`src/rtl/multi_cycle_ctrl.sv`:
```
// Multi-cycle MIPS-subset control unit: FETCH/DECODE/EXEC/MEM/WB sequencer with a sticky
// illegal-instruction trap. Opcode and funct are captured in DECODE so later instr changes are ignored.
module multi_cycle_ctrl #(
    parameter logic FETCH_OP = 1'b1
) (
    input  logic        clk,
    input  logic        rst_n,
    input  logic [31:0] instr,
    input  logic        mem_ready,
    input  logic        zero,
    output logic [1:0]  ext_op,
    output logic        ir_write,
    output logic        pc_write,
    output logic        mem_read,
    output logic        mem_write,
    output logic        reg_write,
    output logic        reg_dst,
    output logic        mem_to_reg,
    output logic        alu_src_b,
    output logic [2:0]  alu_ctl,
    output logic [2:0]  state,
    output logic        illegal
);

    typedef enum logic [2:0] {
        S_FETCH  = 3'd0,
        S_DECODE = 3'd1,
        S_EXEC   = 3'd2,
        S_MEM    = 3'd3,
        S_WB     = 3'd4,
        S_TRAP   = 3'd7
    } state_e;

    localparam logic [5:0] OP_R    = 6'h00;
    localparam logic [5:0] OP_J    = 6'h02;
    localparam logic [5:0] OP_BEQ  = 6'h04;
    localparam logic [5:0] OP_ADDI = 6'h08;
    localparam logic [5:0] OP_ANDI = 6'h0C;
    localparam logic [5:0] OP_ORI  = 6'h0D;
    localparam logic [5:0] OP_LUI  = 6'h0F;
    localparam logic [5:0] OP_LW   = 6'h23;
    localparam logic [5:0] OP_SW   = 6'h2B;

    localparam logic [5:0] F_ADD = 6'h20;
    localparam logic [5:0] F_SUB = 6'h22;
    localparam logic [5:0] F_AND = 6'h24;
    localparam logic [5:0] F_OR  = 6'h25;
    localparam logic [5:0] F_SLT = 6'h2A;

    state_e     state_q, state_d;
    logic [5:0] op_q, op_d;
    logic [5:0] funct_q, funct_d;
    logic [1:0] ext_op_q, ext_op_d;
    logic       illegal_q, illegal_d;

    logic [5:0] op_in, funct_in;
    logic [1:0] ext_in;
    logic       legal_in;
    logic       unused_instr;

    assign op_in        = instr[31:26];
    assign funct_in     = instr[5:0];
    assign unused_instr = ^instr[25:6];

    // Raw decode of the live instruction; only consumed while in DECODE.
    always_comb begin
        legal_in = 1'b1;
        ext_in   = 2'b00;
        case (op_in)
            OP_ADDI, OP_LW, OP_SW, OP_BEQ, OP_J: ext_in = 2'b01;
            OP_ANDI, OP_ORI:                     ext_in = 2'b00;
            OP_LUI:                              ext_in = 2'b10;
            OP_R: begin
                ext_in = 2'b01;
                case (funct_in)
                    F_ADD, F_SUB, F_AND, F_OR, F_SLT: legal_in = 1'b1;
                    default:                          legal_in = 1'b0;
                endcase
            end
            default: legal_in = 1'b0;
        endcase
    end

    always_ff @(posedge clk or negedge rst_n) begin
        if (!rst_n) begin
            state_q   <= S_FETCH;
            op_q      <= 6'h00;
            funct_q   <= 6'h00;
            ext_op_q  <= 2'b00;
            illegal_q <= 1'b0;
        end else begin
            state_q   <= state_d;
            op_q      <= op_d;
            funct_q   <= funct_d;
            ext_op_q  <= ext_op_d;
            illegal_q <= illegal_d;
        end
    end

    // Memory handshake: mem_read/mem_write are held as levels for the whole access;
    // the access completes in the cycle mem_ready=1, and the FSM advances on that edge.
    always_comb begin
        state_d   = S_FETCH;
        op_d      = op_q;
        funct_d   = funct_q;
        ext_op_d  = ext_op_q;
        illegal_d = illegal_q;
        case (state_q)
            S_FETCH:  state_d = mem_ready ? S_DECODE : S_FETCH;
            S_DECODE: begin
                op_d     = op_in;
                funct_d  = funct_in;
                ext_op_d = legal_in ? ext_in : 2'b00;
                if (legal_in) begin
                    state_d = S_EXEC;
                end else begin
                    state_d   = S_TRAP;
                    illegal_d = 1'b1;
                end
            end
            S_EXEC: begin
                if (op_q == OP_BEQ || op_q == OP_J)     state_d = S_FETCH;
                else if (op_q == OP_LW || op_q == OP_SW) state_d = S_MEM;
                else                                     state_d = S_WB;
            end
            S_MEM: begin
                if (!mem_ready)         state_d = S_MEM;
                else if (op_q == OP_LW) state_d = S_WB;
                else                    state_d = S_FETCH;
            end
            S_WB:    state_d = S_FETCH;
            S_TRAP:  state_d = S_TRAP;
            default: state_d = S_FETCH;
        endcase
    end

    // Outputs depend on state and latched op/funct; FETCH completion and the beq
    // branch decision are the only input-dependent terms. Reset silences everything at once.
    always_comb begin
        ir_write   = 1'b0;
        pc_write   = 1'b0;
        mem_read   = 1'b0;
        mem_write  = 1'b0;
        reg_write  = 1'b0;
        reg_dst    = 1'b0;
        mem_to_reg = 1'b0;
        alu_src_b  = 1'b0;
        alu_ctl    = 3'b010;
        if (rst_n) begin
            case (state_q)
                S_FETCH: begin
                    mem_read = FETCH_OP;
                    ir_write = mem_ready;
                    pc_write = mem_ready;
                end
                S_EXEC: begin
                    alu_src_b = op_q inside {OP_ADDI, OP_ANDI, OP_ORI, OP_LUI, OP_LW, OP_SW};
                    case (op_q)
                        OP_R: begin
                            case (funct_q)
                                F_SUB:   alu_ctl = 3'b110;
                                F_AND:   alu_ctl = 3'b000;
                                F_OR:    alu_ctl = 3'b001;
                                F_SLT:   alu_ctl = 3'b111;
                                default: alu_ctl = 3'b010;
                            endcase
                        end
                        OP_ANDI: alu_ctl = 3'b000;
                        OP_ORI:  alu_ctl = 3'b001;
                        OP_BEQ:  alu_ctl = 3'b110;
                        default: alu_ctl = 3'b010;
                    endcase
                    pc_write = (op_q == OP_J) || (op_q == OP_BEQ && zero);
                end
                S_MEM: begin
                    mem_read  = (op_q == OP_LW);
                    mem_write = (op_q == OP_SW);
                end
                S_WB: begin
                    reg_write  = 1'b1;
                    reg_dst    = (op_q == OP_R);
                    mem_to_reg = (op_q == OP_LW);
                end
                default: ;
            endcase
        end
    end

    assign ext_op  = ext_op_q;
    assign illegal = illegal_q;
    assign state   = state_q;

endmodule

```
`config.mk`:
```
export PLATFORM = ihp-sg13g2
export DESIGN_NAME = multi_cycle_ctrl
export DESIGN_NICKNAME = d
export VERILOG_FILES = /design/src/rtl/multi_cycle_ctrl.sv
export SDC_FILE = /design/constraint.sdc
export NUM_CORES = 1
export LEC_CHECK = 0
export BUFFER_PORTS_ARGS = -buffer_cell sg13g2_buf_2
export CAP_MARGIN = 25
export CORE_MARGIN = 20
export CORE_UTILIZATION = 42
export CTS_CLUSTER_DIAMETER = 30
export DETAILED_ROUTE_END_ITERATION = 10
export PLACE_DENSITY_LB_ADDON = 0.2
export RECOVER_POWER = 50
export SLEW_MARGIN = 20
export SYNTH_ARGS = -nofsm -noshare
export SYNTH_HDL_FRONTEND = slang
export SYNTH_SLANG_ARGS = --single-unit
```
`constraint.sdc`:
```
create_clock -name clk -period 1.6 [get_ports clk]
set_clock_uncertainty 0.1 [all_clocks]
set_input_delay 0.24 -clock clk [delete_from_list [all_inputs] [get_ports clk]]
set_output_delay 0.24 -clock clk [all_outputs]
set_load 0.01 [all_outputs]
```
==> flow_metrics.tcl, run 1 <==
set metrics [dict create \
    vdd_drop_max_v 0.004123 \
    max_freq_ghz 0.6516 \
    synth.net_count 164 \
    period_minus_slack_ns 1.535 \
    cts_tree "built" \
    n_fill_cell 275 \
    rsz0062_at_grt "true" \
    area_growth_pct 21.31 \
    cts.sinks 18 \
    critPathLaunchType "flop" \
    syn_inst 128 \
    die_h_um 108.9 \
    synth_top_area_share 0.4426 \
    yosysTopAreaCell "dfrbpq_1" \
    place.port_buffers 32 \
    gp_congestion 0.5201 \
    finalCritPeriodShare 0.9592 \
    yosysWarnings 1 \
    path_class "flop to primary output" \
    finalSetupTns_ns 0 \
    fin_util 0.5479 \
    multi_input_area_mm2 0.001018 \
    synth-seq-cells 18 \
    fp.dieArea_mm2 0.01185 \
    ys_seq_area_frac 0.4426 \
    grt_pass1_vias 1068 \
    drv_fanout 0 \
    r2r_setup_slack_ns 0.28 \
    coreArea_mm2 0.004411 \
    first_pass_iters 4 \
    arrival_ns 1.19 \
    hpwl_um 3271 \
    num_io_pins 53 \
    die_x_um 108.9 \
    synth_cell_type_count 24 \
    vias 1026 \
    drt-vias-per-instance 5.797 \
    drv_slew 0 \
    antenna_found_initial 0 \
    grt_remaining_overflow 0 \
    slew_headroom 0.8463 \
    yosysMostFrequentCell "dfrbpq_1" \
    yosys-top-cells-area "dfrbpq_1 (44%), mux2_1 (8.2%), o21ai_1 (5.0%)" \
    tapCellCount 0 \
    synthTopCellsByCount "dfrbpq_1 (18), inv_1 (11), o21ai_1 (11), nand2_1 (10), mux2_1 (9)" \
    drc 0 \
    insertion_delay_ns 0.18 \
    ant_nets 0 \
    path_cells "nor4_2 > nand4_1 > buf_2 > nor4_2 > a22oi_1 > a21oi_1 > buf_2" \
    antennaDiodeCount 0 \
    grt_max_degree 9 \
    placementRows 17 \
    finalSetupViolations 0 \
    final-hold-violation-count 0 \
    syn_area_mm2 0.001992 \
    cts_root_buffer "buf_2" \
    total_leakage_power_uw 0.1319 \
    power_density_mw_per_mm2 752.6 \
    nNetsFinal 213 \
    status "complete, no violations" \
    initial_core_util 0.4517 \
    clk_pin_slew_ns 0.06 \
    clockBufferDepth 2 \
    cp-end-kind "primary output" \
    drive_above_1_share 0.2260 \
    cts_buffers 5 \
    track_usage 0.04836 \
    wl_um 4006 \
    cap_violations 0 \
    htreeDepth 2 \
    syn_avg_cell_area_um2 15.56 \
    drt_iter0_drc 29 \
    hp-class "primary input to flop" \
    slowest_delay_ns 0.21 \
    tightestPinTransition_ns 0.3853 \
    required_ns 1.26 \
    slowest_stage "dfrbpq_1" \
    ff_latch_area_um2 883.6 \
    wl_per_cell_um 22.63 \
    grt_pass1_wl_um 6458 \
    cts_hold_buffers 0 \
    crit_path_max_fanout 4 \
    synth_ff_type "dfrbpq_1" \
]
## report_power, final
part | internal, uW | total, uW | switching, uW
sequential | 884 | 1010 | 122
clock | 65.8 | 161 | 95.5
combinational | 337 | 652 | 315
## placed cells by master, fill, tap and decap left out, drive strengths merged, types with 5 or more instances in the layout
| cell | Yosys | final |
|---|---|---|
| nand2 | 10 | 10 |
| mux2 | 10 | 10 |
| buf | 4 | 51 |
| nor3 | 5 | 5 |
| a21oi | 7 | 7 |
| nor2b | 5 | 5 |
| dfrbpq | 18 | 18 |
| o21ai | 11 | 11 |
| nor2 | 8 | 8 |
| nand2b | 8 | 8 |
| inv | 11 | 13 |
| nor4 | 6 | 6 |
## logic make-up (layout without fill, tap and decap cells)
kind of cell | Yosys count | count (layout) | share of synthesized area
and+or+nand+nor | 60 | 60 | 0.2860
AOI/OAI and AO/OA | 25 | 25 | 0.1256
DFF | 18 | 18 | 0.4426
buffers and inverters | 15 | 64 | 0.05374
muxes | 10 | 10 | 0.09199
## worst max-delay path: cells and delay by family, from the launching register on
family                 cells  cell delay [ns]
buffers and inverters      2             0.20
AND/OR/NAND/NOR            3             0.42
flip-flops                 1             0.21
AO/OA/AOI/OAI              2             0.18
## sequential cells by signal, indices dropped and copies added (netlist names)
name / cells
ext_op: 2
op_q: 6
funct_q: 6
illegal: 1
state: 3
## layout make-up
class                   instances  area share
clock buffers                   5     0.01877
clock inverters                 2    0.004505
inverters                      11     0.02477
multi-input cells              95      0.4212
flip-flops and latches         18      0.3656
repair buffers                 46      0.1652
## timing repair
action / 4_1_cts / 5_1_grt
pin swaps: 1 / 2
gates resized for setup: 0 / 3
endpoints found under the setup margin: 1 / 5
setup buffers: 0 / 2
## worst paths after layout
path / start / endpoint / cells past startpoint
max reg2reg: state[2]$_DFF_PN0_ / state[2]$_DFF_PN0_ / 4
max: op_q[5]$_DFFE_PN0P_ / alu_ctl[0] / 7
min reg2reg: illegal$_DFFE_PN0P_ / illegal$_DFFE_PN0P_ / 1
min: instr[4] / funct_q[4]$_DFFE_PN0P_ / 3
min in group asynchronous: rst_n / ext_op[1]$_DFFE_PN0P_ / 1
max in group asynchronous: rst_n / op_q[2]$_DFFE_PN0P_ / 3
## per-layer routing
metal | track usage | wire length, um | vias to the layer above | part of all wire
Metal1 | - | - | 558 | -
Metal2 | 0.1150 | 2033 | 464 | 0.51
Metal3 | 0.08214 | 1933 | 4 | 0.48
Metal4 | 0 | 39 | 0 | 0.0097
Metal5 | 0 | 0 | - | 0
## metrics by stage
| stage | instance area [um^2] | setup WS (ns) | total power, uW | instances | hold slack, ns |
|---|---|---|---|---|---|
| after floorplan | 1992 | 0.3311 | 1445 | 128 | 0.1797 |
| after global placement | 2339 | 0.2310 | 1647 | 168 | 0.1739 |
| after detailed placement | 2339 | 0.2246 | 1663 | 168 | 0.1765 |
| after CTS | 2395 | 0.01605 | 1824 | 175 | 0.1087 |
| after global routing | 2417 | -0.05036 | 1935 | 177 | 0.1108 |
| final | 2417 | 0.06530 | 1819 | 177 | 0.1144 |
Note: power is estimated with default switching activity, not from simulation.
==> run 2: changes to the inputs <==
- CORE_ASPECT_RATIO: default -> 1.1
==> run 2 against run 1 <==
Effect of this change:
- flip-flop and latch count stayed put
- highest routed layer unchanged
- hold slack improved by 0.011 ns
- sequential share of layout area is 0.60 points higher
- via count is 1.3% lower
- critical endpoint unchanged
- setup slack improved by 0.0072 ns
- first-iteration DRC count increased by 17%
- non-clock buffer count shrank 2
==> flow_metrics.tcl, run 2 (synthesis gave the netlist of run 1 again) <==
set metrics [dict create \
    status "complete, no violations" \
    reg2reg_from "state[2]$_DFF_PN0_" \
    grt_max_degree 9 \
    grt_pass1_vias 1014 \
    area_growth_pct 19.85 \
    grt_pass1_wl_um 6141 \
    rsz0062_at_grt "true" \
    cts_buffers 5 \
    final-hold-violation-count 0 \
    r2r_setup_slack_ns 0.27 \
    total_leakage_power_uw 0.1331 \
    wl_um 3863 \
    tapCellCount 0 \
    die_h_um 112.2 \
    cts_tree "built" \
    antenna_found_initial 0 \
    hpwl_um 3205 \
    fin_area_mm2 0.002388 \
    dp_slack_ns 0.2105 \
    whs_path_depth 3 \
    wl_per_cell_um 22.07 \
    coreArea_mm2 0.004442 \
    path_class "flop to primary output" \
    clk_pin_slew_ns 0.06 \
    cp-end-kind "primary output" \
    placementRows 18 \
    insertion_delay_ns 0.19 \
    drive_above_1_share 0.2286 \
    cts_root_buffer "buf_2" \
    ant_nets 0 \
    htreeDepth 2 \
    die_x_um 105.7 \
    finalSetupViolations 0 \
    nNetsFinal 211 \
    worstHoldStart "instr[4]" \
    hp-class "primary input to flop" \
    wl_metal2_um 2063 \
    timing.hold.ws_ns 0.1255 \
    drv_slew 0 \
    wl_metal4_um 51 \
    reg2reg_to "funct_q[2]$_DFFE_PN0P_" \
    gp_congestion 0.5075 \
    arrival_ns 1.19 \
    power_density_mw_per_mm2 748.6 \
    grt_remaining_overflow 0 \
    drv_fanout 0 \
    n_fill_cell 285 \
    rr_worst_depth 6 \
    first_pass_iters 4 \
    antennaDiodeCount 0 \
    wl_metal3_um 1748 \
    num_io_pins 53 \
    layout_setup_ws_ns 0.07251 \
    cts.sinks 18 \
    period_minus_slack_ns 1.527 \
    finalCritPeriodShare 0.9547 \
    clockBufferDepth 2 \
    place.port_buffers 32 \
    initial_core_util 0.4485 \
    drt_iter0_drc 34 \
    critPathLaunchType "flop" \
    final_common_cell "buf_2" \
    cts_hold_buffers 0 \
    vias 1013 \
    most-common-layout-cells "buf_2 (31), buf_1 (18), dfrbpq_1 (15)" \
    drt-vias-per-instance 5.789 \
    required_ns 1.26 \
    cap_violations 0 \
    fp.dieArea_mm2 0.01186 \
    max_freq_ghz 0.6547 \
    track_usage 0.04762 \
    hold_path_end "funct_q[4]$_DFFE_PN0P_" \
    slew_headroom 0.8818 \
    place_area_mm2 0.002308 \
    crit_path_max_fanout 4 \
    tightestPinTransition_ns 0.2963 \
    drc 0 \
    vdd_drop_max_v 0.006519 \
    fin_util 0.5376 \
]
## run 2: timing repair
| action | CTS | global route |
|---|---|---|
| setup buffers | 1 | 1 |
| endpoints found under the setup margin | 1 | 6 |
| gates resized for setup | 0 | 5 |
| pin swaps | 1 | 4 |
| gates cloned | 0 | 0 |
| endpoints found under the hold margin | 0 | 0 |
## run 2: through the flow
stage          TNS [ns]  std cells  power, uW
2_1_floorplan         0        128       1445
3_3_place_gp          0        166       1609
3_5_place_dp          0        166       1625
4_1_cts               0        174       1785
5_1_grt        -0.06470        175       1899
6_report              0        175       1788
## run 2: layout make-up
cell class              instances  area, um^2  area share
multi-input cells              95        1018      0.4263
flip-flops and latches         18       887.2      0.3716
repair buffers                 44       366.5      0.1535
inverters                      11       59.88     0.02508
clock buffers                   5       45.36     0.01900
clock inverters                 2       10.89    0.004559
## run 2: routing by layer
layer,share of wire,track usage,vias to the layer above
Metal2,0.53,0.1218,439
Metal4,0.013,0,0
Metal3,0.45,0.07464,16
Metal1,-,-,558
Metal5,0,0,-
## run 2: power by group
part           switching, uW  internal [uW]  total, uW
clock                   96.1           65.8        162
combinational            308            310        618
sequential               119            888       1010
## run 2: how the worst max path moves through the flow
| stage | cells after the start | slack [ns] | start | to |
|---|---|---|---|---|
| after floorplan | 5 | 0.33 | op_q[0]$_DFFE_PN0P_ | alu_ctl[0] |
| after global placement | 6 | 0.22 | op_q[0]$_DFFE_PN0P_ | alu_ctl[0] |
| after detailed placement | 6 | 0.21 | state[0]$_DFF_PN0_ | pc_write |
| after CTS | 6 | 0.02 | op_q[0]$_DFFE_PN0P_ | alu_ctl[0] |
| after global routing | 6 | -0.06 | op_q[5]$_DFFE_PN0P_ | alu_ctl[0] |
| final | 6 | 0.07 | op_q[5]$_DFFE_PN0P_ | alu_ctl[0] |
## run 2: worst max-delay path: stages (launching register included)
cell and delay, ns:
dfrbpq_2 0.21, nor4_2 0.15, nand4_1 0.19, nor4_2 0.20, a22oi_1 0.08, a21oi_1 0.08, buf_2 0.09
==> run 3: changes to the inputs <==
- RECOVER_POWER: 50 -> 100
==> run 3 against run 2 <==
Effect of this change:
- wire length grew 0.34%
- utilization decreased by 0.33 points
- setup slack hardly changed
==> flow_metrics.tcl, run 3 (synthesis gave the netlist of run 1 again) <==
set metrics [dict create \
    status "complete, no violations" \
    finalCritPeriodShare 0.9547 \
    slew_headroom 0.8788 \
    hpwl_um 3205 \
    tapCellCount 0 \
    antennaDiodeCount 0 \
    worstHoldStart "instr[4]" \
    slowest_delay_ns 0.21 \
    power_density_mw_per_mm2 751.9 \
    num_io_pins 53 \
    vdd_drop_max_v 0.006523 \
    cp-end-kind "primary output" \
    antenna_found_initial 0 \
    gp_congestion 0.5075 \
    fin_area_mm2 0.002373 \
    crit_top_cell "nor4_2" \
    p_switching_uw 523.5 \
    reg2reg_from "state[2]$_DFF_PN0_" \
    dp_cells 166 \
    ant_nets 0 \
    max_freq_ghz 0.6547 \
    place_area_mm2 0.002308 \
    track_usage 0.04762 \
    required_ns 1.26 \
    wl_per_cell_um 22.15 \
    rsz0062_at_grt "true" \
    p_comb_frac 0.345 \
    drt-vias-per-instance 5.794 \
    insertion_delay_ns 0.19 \
    crit_path_max_fanout 4 \
    intPower_uw 1261 \
    instances_no_fill 175 \
    first_pass_iters 4 \
    arrival_ns 1.19 \
    grt_use_metal2 0.1218 \
    final_common_cell "buf_1" \
    finalSetupViolations 0 \
    timing.hold.ws_ns 0.1253 \
    period_minus_slack_ns 1.527 \
    power_frac_clock 0.091 \
    place.port_buffers 32 \
    drv_fanout 0 \
    cts_root_buffer "buf_2" \
    clk_pin_slew_ns 0.06 \
    cts_tree "built" \
    cp_top_family "simple AND/OR/NAND/NOR gates" \
    swShare 0.2934 \
    clockBufferDepth 2 \
    cts.sinks 18 \
    placementRows 18 \
    vias 1014 \
    hp-class "primary input to flop" \
    p_seq_frac 0.564 \
    critPathLaunch "op_q[5]$_DFFE_PN0P_" \
    area_growth_pct 19.13 \
    most-common-layout-cells "buf_1 (26), buf_2 (23), dfrbpq_1 (15)" \
    total_leakage_power_uw 0.1332 \
    grt_use_metal3 0.07464 \
    tightestPinTransition_ns 0.3040 \
    grt_pass1_wl_um 6141 \
    die_h_um 112.2 \
    htreeDepth 2 \
    initial_core_util 0.4485 \
    finalSetupTns_ns 0 \
    path_cells "nor4_2 > nand4_1 > nor4_2 > a22oi_1 > a21oi_1 > buf_2" \
    grt_pass1_vias 1014 \
    drc 0 \
    nNetsFinal 211 \
    critPathLaunchType "flop" \
    final-hold-violation-count 0 \
    die_x_um 105.7 \
    cap_violations 0 \
    grt_max_degree 9 \
    critPathBufInv 1 \
    drv_slew 0 \
    drive_above_1_share 0.1829 \
    slowest_stage "dfrbpq_2" \
    wl_um 3876 \
    path_class "flop to primary output" \
    coreArea_mm2 0.004442 \
    drt_iter0_drc 29 \
    fp.dieArea_mm2 0.01186 \
    cts_buffers 5 \
    grtUsagemetal4 0 \
    busiest_layer "Metal2" \
    grt_remaining_overflow 0 \
]
run 3: cell types whose count changed in the layout (fill, tap and decap cells not counted):
| cell | change |
|---|---|
| buf_2 | -8 |
| buf_1 | +8 |
run 3: stage by stage:
step                total power (uW)    util  setup WS, ns
detailed placement              1625  0.5196        0.2105
global placement                1609  0.5196        0.2151
global route                    1895  0.5343      -0.06470
CTS                             1785  0.5339       0.02417
finish                          1784  0.5343       0.07256
floorplan                       1445       -        0.3311
run 3: what timing repair did:
item	4_1_cts	5_1_grt
setup buffers	1	1
cloned	0	0
hold buffers	0	0
resized for setup	0	5
setup endpoints to repair	1	6
pin swaps	1	4
hold endpoints to repair	0	0
run 3: worst reg2reg max path, stage delays in order, from the launching register on:
cell,delay (ns)
dfrbpq_1,0.24
nand2b_1,0.14
nor2_1,0.27
buf_1,0.25
buf_1,0.12
nand2_1,0.06
o21ai_1,0.04
run 3: metal layers:
layer   wire [um]  vias up
Metal3       1741       15
Metal5          0        -
Metal2       2094      441
Metal1          -      558
Metal4         40        0
run 3: cell type report:
type	count	area, um^2
inverter	11	59.88
fill	288	2068
multi-input combinational	95	1018
timing repair buffer	44	352.0
sequential	18	887.2
clock inverter	2	10.89
clock buffer	5	45.36
run 3: worst paths after layout:
path / endpoint / slack [ns] / cells after the start
max in group asynchronous: funct_q[1]$_DFFE_PN0P_ / 0.61 / 3
hold / removal: funct_q[4]$_DFFE_PN0P_ / 0.13 / 3
hold reg to reg: illegal$_DFFE_PN0P_ / 0.19 / 1
setup reg to reg: funct_q[2]$_DFFE_PN0P_ / 0.26 / 6
min in group asynchronous: op_q[3]$_DFFE_PN0P_ / 0.26 / 1
setup / recovery: alu_ctl[0] / 0.07 / 6
run 3: power groups by stage:
stage                     clock [uW]  combinational (uW)  sequential, uW
after global routing             181                 686            1030
after CTS                        166                 612            1010
final                            162                 615            1010
after detailed placement           0                 608            1020
after floorplan                    0                 456             989
after global placement             0                 597            1010
